==> src/rtl/mul_arbiter.sv <==
// Two-requester round-robin front end for a shared shift-add multiplier.
// Provides a zero-operand shortcut, a bounded wait with timeout abort, and a single-cycle response strobe.
module mul_arbiter #(
    parameter int WIDTH   = 32,
    parameter int TIMEOUT = 63
) (
    input  logic               clk,
    input  logic               rst,
    input  logic               req0_valid,
    input  logic               req1_valid,
    input  logic [WIDTH-1:0]   req0_a,
    input  logic [WIDTH-1:0]   req0_b,
    input  logic [WIDTH-1:0]   req1_a,
    input  logic [WIDTH-1:0]   req1_b,
    output logic               req0_ready,
    output logic               req1_ready,
    output logic               rsp0_valid,
    output logic               rsp1_valid,
    output logic [2*WIDTH-1:0] rsp_product,
    output logic               rsp_error,
    output logic               mul_go,
    output logic [WIDTH-1:0]   mul_multiplicand,
    output logic [WIDTH-1:0]   mul_multiplier,
    input  logic [2*WIDTH-1:0] mul_product,
    input  logic               mul_done,
    output logic               busy
);
    localparam int CW = (TIMEOUT < 1) ? 1 : $clog2(TIMEOUT + 1);

    typedef enum logic [1:0] {IDLE, ISSUE, WAIT, RESP} state_t;

    state_t             state_q, state_d;
    logic               last_grant_q, last_grant_d;
    logic               owner_q, owner_d;
    logic [CW-1:0]      cnt_q, cnt_d;
    logic [WIDTH-1:0]   a_q, a_d, b_q, b_d;
    logic [2*WIDTH-1:0] prod_q, prod_d;
    logic               err_q, err_d;
    logic               sel;
    logic               accept;
    logic [WIDTH-1:0]   sel_a, sel_b;

    // On a tie the requester that did not win last time is selected.
    assign sel        = (req0_valid && req1_valid) ? ~last_grant_q : req1_valid;
    assign req0_ready = !rst && (state_q == IDLE) && req0_valid && !sel;
    assign req1_ready = !rst && (state_q == IDLE) && req1_valid && sel;
    assign accept     = req0_ready || req1_ready;
    assign sel_a      = sel ? req1_a : req0_a;
    assign sel_b      = sel ? req1_b : req0_b;

    always_comb begin
        state_d      = state_q;
        last_grant_d = last_grant_q;
        owner_d      = owner_q;
        cnt_d        = cnt_q;
        a_d          = a_q;
        b_d          = b_q;
        prod_d       = prod_q;
        err_d        = err_q;
        case (state_q)
            IDLE: begin
                if (accept) begin
                    owner_d      = sel;
                    last_grant_d = sel;
                    cnt_d        = '0;
                    a_d          = sel_a;
                    b_d          = sel_b;
                    if (sel_a == '0 || sel_b == '0) begin
                        prod_d  = '0;
                        err_d   = 1'b0;
                        state_d = RESP;
                    end else begin
                        state_d = ISSUE;
                    end
                end
            end
            ISSUE: state_d = WAIT;
            WAIT: begin
                // Completion wins over a timeout landing in the same cycle.
                if (mul_done) begin
                    prod_d  = mul_product;
                    err_d   = 1'b0;
                    state_d = RESP;
                end else if (cnt_q == CW'(TIMEOUT)) begin
                    prod_d  = '0;
                    err_d   = 1'b1;
                    state_d = RESP;
                end else begin
                    cnt_d = cnt_q + 1'b1;
                end
            end
            RESP:    state_d = IDLE;
            default: state_d = IDLE;
        endcase
    end

    always_ff @(posedge clk) begin
        if (rst) begin
            state_q      <= IDLE;
            last_grant_q <= 1'b1;
            owner_q      <= 1'b0;
            cnt_q        <= '0;
            a_q          <= '0;
            b_q          <= '0;
            prod_q       <= '0;
            err_q        <= 1'b0;
        end else begin
            state_q      <= state_d;
            last_grant_q <= last_grant_d;
            owner_q      <= owner_d;
            cnt_q        <= cnt_d;
            a_q          <= a_d;
            b_q          <= b_d;
            prod_q       <= prod_d;
            err_q        <= err_d;
        end
    end

    assign mul_go           = (state_q == ISSUE);
    assign busy             = (state_q != IDLE);
    assign rsp0_valid       = (state_q == RESP) && !owner_q;
    assign rsp1_valid       = (state_q == RESP) && owner_q;
    assign rsp_product      = prod_q;
    assign rsp_error        = err_q;
    assign mul_multiplicand = a_q;
    assign mul_multiplier   = b_q;
endmodule

==> config.mk <==
export PLATFORM = ihp-sg13g2
export DESIGN_NAME = mul_arbiter
export DESIGN_NICKNAME = d
export VERILOG_FILES = /design/src/rtl/mul_arbiter.sv
export SDC_FILE = /design/constraint.sdc
export NUM_CORES = 1
export LEC_CHECK = 0
export BUFFER_PORTS_ARGS = -buffer_cell sg13g2_buf_4
export CAP_MARGIN = 20
export CORE_MARGIN = 22
export CORE_UTILIZATION = 55
export CTS_BUF_LIST = sg13g2_buf_8
export CTS_CLUSTER_DIAMETER = 120
export CTS_CLUSTER_SIZE = 6
export DETAILED_ROUTE_END_ITERATION = 16
export PLACE_DENSITY = 0.9
export SYNTH_ARGS = -nofsm -noshare
export SYNTH_HDL_FRONTEND = slang
export SYNTH_SLANG_ARGS = --single-unit
==> constraint.sdc <==
create_clock -name clk -period 4.35 [get_ports clk]
set_clock_uncertainty 0.15 [all_clocks]
set_input_delay 0.87 -clock clk [delete_from_list [all_inputs] [get_ports clk]]
set_output_delay 0.87 -clock clk [all_outputs]
set_load 0.01 [all_outputs]
==> reports/qor.txt, run 1 <==
run status - complete, but fails checks
failing checks - max-fanout violations
CTS root buf - buf_8
# Taps - 0
min cycle time layout - 2.60 ns
Rel. slew slack - 0.758
Nets - 1,489
ranking of synthesized cells by area - dfrbpq_1 52%, mux2_1 9.4%, nor2_1 7.8%, o21ai_1 4.8%, nand2b_1 4.8%
worst skew pair latency - 0.30 ns
crit end category - flip-flop
Initial DRT Pass Iterations - 5
worst-margin pin slew - 0.607 ns
CTS tree - done
pin count of the biggest net entering global routing - 17
Worst Path Required - 4.37 ns
MaxCap Viol Count - 0
io pins - 332
worst-path fanout max - 8
RSZ-0062 raised after global routing - no
yosys warns - 1
share of post-route cells with drive strength above 1 - 0.294
wire length of the first global-routing pass - 54,100 um
Post-DRT Antenna Nets - 0
period utilization - 0.597
Post-CTS Hold Fix Bufs - 0
initial antenna violation count - 0
vias - 7,059
synth-to-layout area growth - 52.7%
worst min path class - reg2reg
Cells after Synth - 758
post-synthesis sequential area ratio - 0.525
DP HPWL - 30,300 um
Final Hold Vio Count - 0
Vert. Die Dim - 198 um
max-fanout violation count - 1
die area - 39,000 um2
All-Layer GR Usage - 0.125
residual DRC count - 0
Routability Congestion - 0.640
Pwr Total - 3.55 mW
H-tree level count - 5
Yosys cell types - 27
Longest Clk Path Bufs - 3
TNS Setup - 0 ns
area of the core - 23,200 um2
Setup CP Type - in2reg
FMAX - 385 MHz
total gr overflow - 0
total CTS buffers - 49
Mapped Avg Cell Area - 17.1 um2
site row count - 40
Power Dens Cells - 179 nW/um2
Yosys reg bits - 139
Post-CTS Resized - 0
Setup Fix Bufs, Post-CTS - 0
Slew Limit Fails - 0
Startpoint Class - input pin
P_leak - 399 nW
CTS Sinks - 139
PortBufs - 331
Final setup viols - 0
top cell type's share of synthesized area - 0.525
Vias/cell - 5.43
CP arrival - 2.62 ns
final WL - 36,700 um
Iteration-0 DRC Markers - 470
starting density of the core - 0.560
Die Span X - 198 um
vias in the first global route - 7,253
Mapped Area - 13,000 um2
VDD IR max - 2.79 mV
n_diodes - 0
WL/cell - 28.2 um
post-synth top area cell - dfrbpq_1
CTS clk-pin slew, worst paths - 0.02 ns
## final timing paths
path | from | to | slack [ns] | cells past startpoint
hold reg to reg | rsp_product[36]$_SDFFE_PP0P_ | rsp_product[36]$_SDFFE_PP0P_ | 0.15 | 2
hold / removal | rsp_product[36]$_SDFFE_PP0P_ | rsp_product[36]$_SDFFE_PP0P_ | 0.15 | 2
setup / recovery | req0_a[6] | rsp_product[11]$_SDFFE_PP0P_ | 1.75 | 9
setup reg to reg | state_q[1]$_SDFFE_PP0P_ | rsp_product[11]$_SDFFE_PP0P_ | 2.31 | 8
## sequential cells by signal (all words and copies together), names as in the netlist
| register | cells |
|---|---|
| rsp_product | 64 |
| mul_multiplicand | 32 |
| mul_multiplier | 32 |
| cnt_q | 6 |
| state_q | 2 |
| last_grant_q | 1 |
| owner_q | 1 |
| rsp_error | 1 |
## worst max-delay path, cell delays in order
cell and delay (ns):
buf_4 0.06, nor4_1 0.28, and4_1 0.26, a221oi_1 0.15, nor3_2 0.25, buf_1 0.22
buf_1 0.21, buf_1 0.21, o21ai_1 0.11
## synth_stat cells
cell / count
a21oi_1: 7
a221oi_1: 4
and2_1: 5
and3_1: 3
and4_1: 8
buf_1: 33
buf_16: 6
buf_2: 13
buf_4: 1
buf_8: 2
dfrbpq_1: 139
inv_1: 9
mux2_1: 67
nand2_1: 73
nand2b_1: 68
nand3_1: 1
nand3b_1: 3
nor2_1: 139
nor2_2: 1
nor2b_1: 1
nor3_1: 68
nor3_2: 2
nor4_1: 33
o21ai_1: 69
or2_1: 1
or3_1: 1
tiehi: 1
## where the power goes
group	total, mW	switching (mW)	internal, mW
Clock	1.24	0.407	0.830
Combinational	0.453	0.206	0.247
Sequential	1.86	0.0297	1.83
Total	3.55	0.643	2.90
## logic make-up after synthesis
| kind of cell | synth area share |
|---|---|
| mux | 0.0937 |
| flops | 0.525 |
| buf+inv | 0.0571 |
| simple gates | 0.266 |
| compound gates | 0.0576 |
| other cells | 0.000559 |
## layout by cell type, fill, tap and decap left out, drive strengths merged
| master | count |
|---|---|
| nor2 | 140 |
| a221oi | 4 |
| nand2 | 73 |
| and3 | 3 |
| nand3 | 1 |
| a21oi | 7 |
| dfrbpq | 139 |
| buf | 449 |
| nor2b | 1 |
| nor3 | 70 |
| and4 | 8 |
| o21ai | 69 |
| nand3b | 3 |
| or2 | 1 |
| tiehi | 139 |
| mux2 | 67 |
| nand2b | 68 |
| and2 | 5 |
| or3 | 1 |
| inv | 20 |
| nor4 | 33 |
## final cells by class
class | count | area, um2
clock buffers | 49 | 1160
multi-input cells | 554 | 5420
tie cells | 139 | 1010
fillers | 810 | 3350
clock inverters | 11 | 59.9
flip-flops and latches | 139 | 6810
inverters | 9 | 49.0
repair buffers | 400 | 5310
## metal layers
| metal | GRT usage | up-vias | share of wire | routed length, um |
|---|---|---|---|---|
| Metal5 | 0 | - | 0 | 0 |
| Metal4 | 0.00550 | 0 | 0.037 | 1340 |
| Metal3 | 0.190 | 200 | 0.43 | 15900 |
| Metal2 | 0.319 | 3221 | 0.53 | 19500 |
| Metal1 | - | 3638 | - | - |
## stage by stage
| stage | cell area [um2] | cells | hold slack (ns) | utilization | worst slack (ns) |
|---|---|---|---|---|---|
| floorplan | 14000 | 896 | 0.120 | - | 1.87 |
| global placement | 18600 | 1241 | 0.133 | 0.803 | 1.53 |
| detailed placement | 18600 | 1241 | 0.144 | 0.803 | 1.50 |
| CTS | 19800 | 1301 | 0.150 | 0.855 | 1.79 |
| global route | 19800 | 1301 | 0.159 | 0.855 | 1.63 |
| finish | 19800 | 1301 | 0.150 | 0.855 | 1.75 |
(Power assumes the default switching activity.)
==> run 2, diff against run 1 <==
--- a/config.mk
+++ b/config.mk
@@ -8,12 +8,12 @@
 export BUFFER_PORTS_ARGS = -buffer_cell sg13g2_buf_4
 export CAP_MARGIN = 20
 export CORE_MARGIN = 22
-export CORE_UTILIZATION = 55
+export CORE_UTILIZATION = 46
 export CTS_BUF_LIST = sg13g2_buf_8
 export CTS_CLUSTER_DIAMETER = 120
 export CTS_CLUSTER_SIZE = 6
 export DETAILED_ROUTE_END_ITERATION = 16
-export PLACE_DENSITY = 0.9
+export PLACE_DENSITY = 0.8
 export SYNTH_ARGS = -nofsm -noshare
 export SYNTH_HDL_FRONTEND = slang
 export SYNTH_SLANG_ARGS = --single-unit
==> constraint.sdc (replaced) <==
create_clock -name clk -period 2.2 [get_ports clk]
set_clock_uncertainty 0.15 [all_clocks]
set_input_delay 0.44 -clock clk [delete_from_list [all_inputs] [get_ports clk]]
set_output_delay 0.44 -clock clk [all_outputs]
set_load 0.01 [all_outputs]
==> reports/qor.txt, run 2 (synthesis results as in run 1) <==
run status - complete, but fails checks
failing checks - max-fanout violations
Hold EP - last_grant_q$_SDFFE_PP1P_
period utilization - 0.810
worst-margin pin slew - 0.344 ns (-0.262 ns)
slowest stage delay, CP - 0.26 ns (-0.02 ns)
Rel. slew slack - 0.863 (+0.105)
DP HPWL - 30,400 um (+0.26%)
Iteration-0 DRC Markers - 291 (-38%)
Startpoint Class - input pin
Setup CP Type - in2reg
site row count - 44 (+10%)
TNS Setup - 0 ns (unchanged)
Power Dens Cells - 350 nW/um2 (+96%)
Routability Congestion - 0.645 (+0.78%)
All-Layer GR Usage - 0.105 (-0.0195)
Metal3 Routed Length - 16,900 um (+6.5%)
worst min path class - reg2reg
placed cell count - 1,259 (+1.5%)
CP max stage cell - nor4_1
Final setup viols - 0 (unchanged)
Final Hold Vio Count - 0 (unchanged)
# Taps - 0 (unchanged)
CTS tree - done
Vert. Die Dim - 212 um (+7.3%)
total CTS buffers - 49 (unchanged)
crit end category - flip-flop
Post-DRT Antenna Nets - 0 (unchanged)
area of the core - 27,900 um2 (+20%)
fillcell total - 1,296 (+60%)
Post-CTS Resized - 0 (unchanged)
most common cell after layout, fill and taps aside - buf_4
Hold Path Origin - last_grant_q$_SDFFE_PP1P_
vias in the first global route - 7,235 (-0.25%)
Worst Path Required - 2.22 ns (-2.15 ns)
Initial DRT Pass Iterations - 4 (-1)
Vias/cell - 5.19 (-4.4%)
Longest Clk Path Bufs - 3 (unchanged)
share of post-route cells with drive strength above 1 - 0.300 (+0.00584)
initial antenna violation count - 0 (unchanged)
synth-to-layout area growth - 54.4%
crit-path cells - buf_4 -> nor4_1 -> and4_1 -> a221oi_1 -> nor3_2 -> buf_8 -> buf_2 -> buf_2 -> o21ai_1
min cycle time layout - 1.78 ns
CTS Sinks - 139 (unchanged)
critical path's most frequent cell - buf_2
RSZ-0062 raised after global routing - no
Die Span X - 212 um (+7.3%)
Metal4 wire len - 328 um (-76%)
io pins - 332 (unchanged)
DRT Metal2 WL - 18,600 um (-4.6%)
P_leak - 656 nW (+64%)
MaxCap Viol Count - 0 (unchanged)
max-fanout violation count - 1 (unchanged)
RR Endpoint - rsp_product[38]$_SDFFE_PP0P_
worst reg2reg path depth - 8 (unchanged)
Slew Limit Fails - 0 (unchanged)
Pwr Total - 7.02 mW (+98%)
pin count of the biggest net entering global routing - 17 (unchanged)
final WL - 35,900 um (-2.3%)
worst-path fanout max - 8 (unchanged)
n_diodes - 0 (unchanged)
CTS root buf - buf_8
wire length of the first global-routing pass - 52,900 um (-2.4%)
FMAX - 561 MHz
flop-to-flop setup slack - 0.55 ns (-1.76 ns)
starting density of the core - 0.466 (-0.0947)
PortBufs - 331 (unchanged)
Nets - 1,507 (+1.2%)
Cell Count, Final, Fillers Out - 1,319 (+1.4%)
worst hold slack - 0.143 ns (-0.00702 ns)
Setup Fix Bufs, Post-CTS - 0 (unchanged)
total gr overflow - 0 (unchanged)
CP arrival - 1.80 ns (-0.82 ns)
Hold Path Stages - 2 (unchanged)
vias - 6,844 (-3.0%)
worst skew pair latency - 0.30 ns (about the same)
residual DRC count - 0 (unchanged)
CTS clk-pin slew, worst paths - 0.03 ns (about the same)
WL/cell - 27.2 um (-3.7%)
die area - 44,900 um2 (+15%)
VDD IR max - 6.99 mV (+150%)
Post-CTS Hold Fix Bufs - 0 (unchanged)
Final Core Density - 0.719 (-0.137)
commonest cells after routing, fill and taps aside - 333 x buf_4, 139 x nor2_1, 139 x dfrbpq_1, 139 x tiehi, 74 x buf_1
max FFs per register - 64 (unchanged)
H-tree level count - 5 (unchanged)
Reg2Reg Launch Point - state_q[1]$_SDFFE_PP0P_
run 2: cell count changes in the layout (fill, tap and decap cells not counted):
cell and delta:
buf_8 +4, buf_2 +7, buf_1 +5, buf_4 +2
run 2: layer usage:
metal,vias up,part of all wire,track usage
Metal5,-,0.00042,0
Metal4,4,0.0091,0
Metal3,97,0.47,0.175
Metal2,3069,0.52,0.255
Metal1,3674,-,-
run 2: through the flow:
stage | setup WS (ns) | instance area, um2
final | 0.417 | 20000
after global routing | 0.344 | 20000
after CTS | 0.427 | 20000
after detailed placement | 0.120 | 18800
after global placement | 0.108 | 18800
after floorplan | 0.582 | 14000
run 2: critical path, delay by kind of cell:
| family | cells | cell delay (ns) |
|---|---|---|
| AND/OR/NAND/NOR | 3 | 0.67 |
| buffers and inverters | 4 | 0.42 |
| AO/OA/AOI/OAI | 2 | 0.27 |
run 2: final cells by class:
cell class | count | area [um2] | share of cell area
Sequential cell | 139 | 6810 | 0.340
Timing Repair Buffer | 418 | 5530 | 0.276
Multi-Input combinational cell | 554 | 5420 | 0.270
Clock buffer | 49 | 1160 | 0.0577
Tie cell | 139 | 1010 | 0.0504
Clock inverter | 11 | 59.9 | 0.00299
Inverter | 9 | 49.0 | 0.00245
run 2: worst max-delay path by stage:
stage	from	end	slack, ns
floorplan	req0_valid	req1_ready	0.58
global placement	req0_a[6]	rsp_product[37]$_SDFFE_PP0P_	0.11
detailed placement	req0_a[6]	rsp_product[38]$_SDFFE_PP0P_	0.12
CTS	req0_a[6]	rsp_product[38]$_SDFFE_PP0P_	0.43
global route	req0_b[14]	rsp_product[38]$_SDFFE_PP0P_	0.34
finish	req0_a[6]	rsp_product[38]$_SDFFE_PP0P_	0.42
run 2: power by group:
group          switching (mW)  internal, mW
clock                   0.804          1.64
sequential             0.0560          3.61
combinational           0.400         0.504
==> run 3, diff against run 2 <==
--- a/config.mk
+++ b/config.mk
@@ -8,12 +8,12 @@
 export BUFFER_PORTS_ARGS = -buffer_cell sg13g2_buf_4
 export CAP_MARGIN = 20
 export CORE_MARGIN = 22
-export CORE_UTILIZATION = 46
+export CORE_UTILIZATION = 51
 export CTS_BUF_LIST = sg13g2_buf_8
 export CTS_CLUSTER_DIAMETER = 120
 export CTS_CLUSTER_SIZE = 6
 export DETAILED_ROUTE_END_ITERATION = 16
-export PLACE_DENSITY = 0.8
+export PLACE_DENSITY = 0.84
 export SYNTH_ARGS = -nofsm -noshare
 export SYNTH_HDL_FRONTEND = slang
 export SYNTH_SLANG_ARGS = --single-unit
==> constraint.sdc (replaced) <==
create_clock -name clk -period 1.7 [get_ports clk]
set_clock_uncertainty 0.15 [all_clocks]
set_input_delay 0.34 -clock clk [delete_from_list [all_inputs] [get_ports clk]]
set_output_delay 0.34 -clock clk [all_outputs]
set_load 0.01 [all_outputs]
==> reports/qor.txt, run 3 (synthesis results as in run 1) <==
Die Span X - 203 um (-4.0%)
Post-DRT Antenna Nets - 0 (unchanged)
Internal - 7.49 mW (+30%)
setup ws final - 0.0919 ns (-0.325 ns)
TNS Setup - 0 ns (unchanged)
vias - 6,924 (+1.2%)
MaxCap Viol Count - 0 (unchanged)
CP arrival - 1.63 ns (-0.17 ns)
NetSw - 1.65 mW (+31%)
initial antenna violation count - 0 (unchanged)
CP delay by family, top - simple AND/OR/NAND/NOR gates
Initial DRT Pass Iterations - 4 (unchanged)
share of post-route cells with drive strength above 1 - 0.312 (+0.0116)
CTS tree - done
synth-to-layout area growth - 56.8%
worst path bufs/invs - 3 (-1)
Vert. Die Dim - 203 um (-4.0%)
worst-margin pin slew - 0.257 ns (-0.0876 ns)
Worst Setup EP - rsp_product[41]$_SDFFE_PP0P_
worst reg2reg path depth - 7 (-1)
Iteration-0 DRC Markers - 394 (+35%)
VDD IR max - 7.06 mV (+0.91%)
Reg2Reg Launch Point - state_q[1]$_SDFFE_PP0P_
worst skew pair latency - 0.30 ns (about the same)
# Taps - 0 (unchanged)
most common cell after layout, fill and taps aside - buf_4
area occupied by multi-input gates - 5420 um2 (unchanged)
P_leak - 498 nW (-24%)
flop-to-flop setup slack - 0.16 ns (-0.39 ns)
Worst Path Required - 1.72 ns (-0.50 ns)
Setup Fix Bufs, Post-CTS - 0 (unchanged)
Rel. slew slack - 0.898 (+0.0349)
All-Layer GR Usage - 0.115 (+0.00953)
switch share - 0.180 (+0.000877)
worst min path class - in2reg
Vias/cell - 5.19 (about the same)
RR Endpoint - rsp_product[41]$_SDFFE_PP0P_
n_diodes - 0 (unchanged)
Nets - 1,522 (+1.0%)
Slew Limit Fails - 0 (unchanged)
area of the core - 25,300 um2 (-9.2%)
Logic pwr share - 0.133 (+0.004)
DP HPWL - 30,600 um (+0.47%)
DRT Metal2 WL - 19,400 um (+3.9%)
pin count of the biggest net entering global routing - 17 (unchanged)
worst-path fanout max - 8 (unchanged)
Longest Clk Path Bufs - 3 (unchanged)
Worst Setup SP - req0_a[6]
io pins - 332 (unchanged)
Power Dens Cells - 449 nW/um2 (+28%)
slowest stage delay, CP - 0.26 ns (about the same)
FMAX - 622 MHz
worst hold slack - 0.0482 ns (-0.0945 ns)
H-tree level count - 5 (unchanged)
wire length of the first global-routing pass - 53,500 um (+1.3%)
Metal4 wire len - 851 um (+160%)
CP max stage cell - and4_1
total gr overflow - 0 (unchanged)
Final setup viols - 0 (unchanged)
WL/cell - 27.1 um (-0.42%)
Placement Cell Area - 19,100 um2 (+1.7%)
Design Area, Final - 20,300 um2 (+1.6%)
Place WS - -0.211 ns (-0.331 ns)
FF+latch area - 6810 um2 (unchanged)
vias in the first global route - 7,207 (-0.39%)
site row count - 42 (-4.5%)
Setup CP Type - in2reg
period utilization - 0.946
PortBufs - 331 (unchanged)
Clk pwr share - 0.347 (about the same)
max-fanout violation count - 1 (unchanged)
max layer used - Metal4
crit end category - flip-flop
max FFs per register - 64 (unchanged)
Startpoint Class - input pin
CTS Sinks - 139 (unchanged)
residual DRC count - 0 (unchanged)
Reg power frac - 0.520 (-0.003)
run status - complete, but fails checks
CTS clk-pin slew, worst paths - 0.03 ns (about the same)
total CTS buffers - 49 (unchanged)
Routability Congestion - 0.632 (-2.0%)
fillcell total - 1,016 (-22%)
Post-CTS Hold Fix Bufs - 0 (unchanged)
Metal3 Routed Length - 15,900 um (-5.8%)
min cycle time layout - 1.61 ns
Final Hold Vio Count - 0 (unchanged)
commonest cells after routing, fill and taps aside - 337 x buf_4, 139 x nor2_1, 139 x dfrbpq_1, 139 x tiehi, 73 x nand2_1
Post-CTS Resized - 0 (unchanged)
starting density of the core - 0.513 (+0.0471)
Worst path depth - 8 (-1)
failing checks - max-fanout violations
CTS root buf - buf_8
crit-path cells - buf_4 -> nor4_1 -> and4_1 -> a221oi_1 -> nor3_2 -> buf_8 -> buf_1 -> o21ai_1
RSZ-0062 raised after global routing - no
final WL - 36,100 um (+0.72%)
die area - 41,400 um2 (-7.8%)
-- run 3: final cells by class --
class	count	area share
tie	139	0.0496
clock inverter	11	0.00294
timing repair buffer	433	0.287
clock buffer	49	0.0568
multi-input combinational	554	0.266
inverter	9	0.00241
sequential	139	0.335
-- run 3: worst min path at each step --
stage,from,to,slack [ns],cells after the start
floorplan,last_grant_q$_SDFFE_PP1P_,last_grant_q$_SDFFE_PP1P_,0.12,2
detailed placement,rsp_product[61]$_SDFFE_PP0P_,rsp_product[61]$_SDFFE_PP0P_,0.15,2
finish,mul_product[52],rsp_product[52]$_SDFFE_PP0P_,0.05,3
CTS,mul_product[52],rsp_product[52]$_SDFFE_PP0P_,0.02,3
global placement,last_grant_q$_SDFFE_PP1P_,last_grant_q$_SDFFE_PP1P_,0.13,2
global route,mul_product[61],rsp_product[61]$_SDFFE_PP0P_,0.02,3
-- run 3: worst reg2reg max path, stage by stage, from the launching register on --
cell and delay, ns:
dfrbpq_1 0.24, nor3_2 0.14, a221oi_1 0.10, or3_1 0.22, nor3_2 0.14, buf_8 0.13, buf_1 0.18, o21ai_1 0.11
-- run 3: power by group through the flow --
stage / combinational [mW] / sequential [mW] / clock (mW)
2_1_floorplan: 0.515 / 4.80 / 0
3_3_place_gp: 1.18 / 4.77 / 0
3_5_place_dp: 1.20 / 4.78 / 0
4_1_cts: 1.21 / 4.75 / 3.21
5_1_grt: 1.31 / 4.76 / 3.36
6_report: 1.22 / 4.75 / 3.17
-- run 3: per-layer routing --
layer	track usage	vias up
Metal2	0.291	3085
Metal1	-	3704
Metal4	0.00139	0
Metal3	0.180	135
Metal5	0	-
-- run 3: stage by stage --
stage / power (mW) / util / instances
2_1_floorplan: 5.31 / - / 896
3_3_place_gp: 5.96 / 0.756 / 1274
3_5_place_dp: 5.98 / 0.756 / 1274
4_1_cts: 9.17 / 0.804 / 1334
5_1_grt: 9.43 / 0.804 / 1334
6_report: 9.14 / 0.804 / 1334
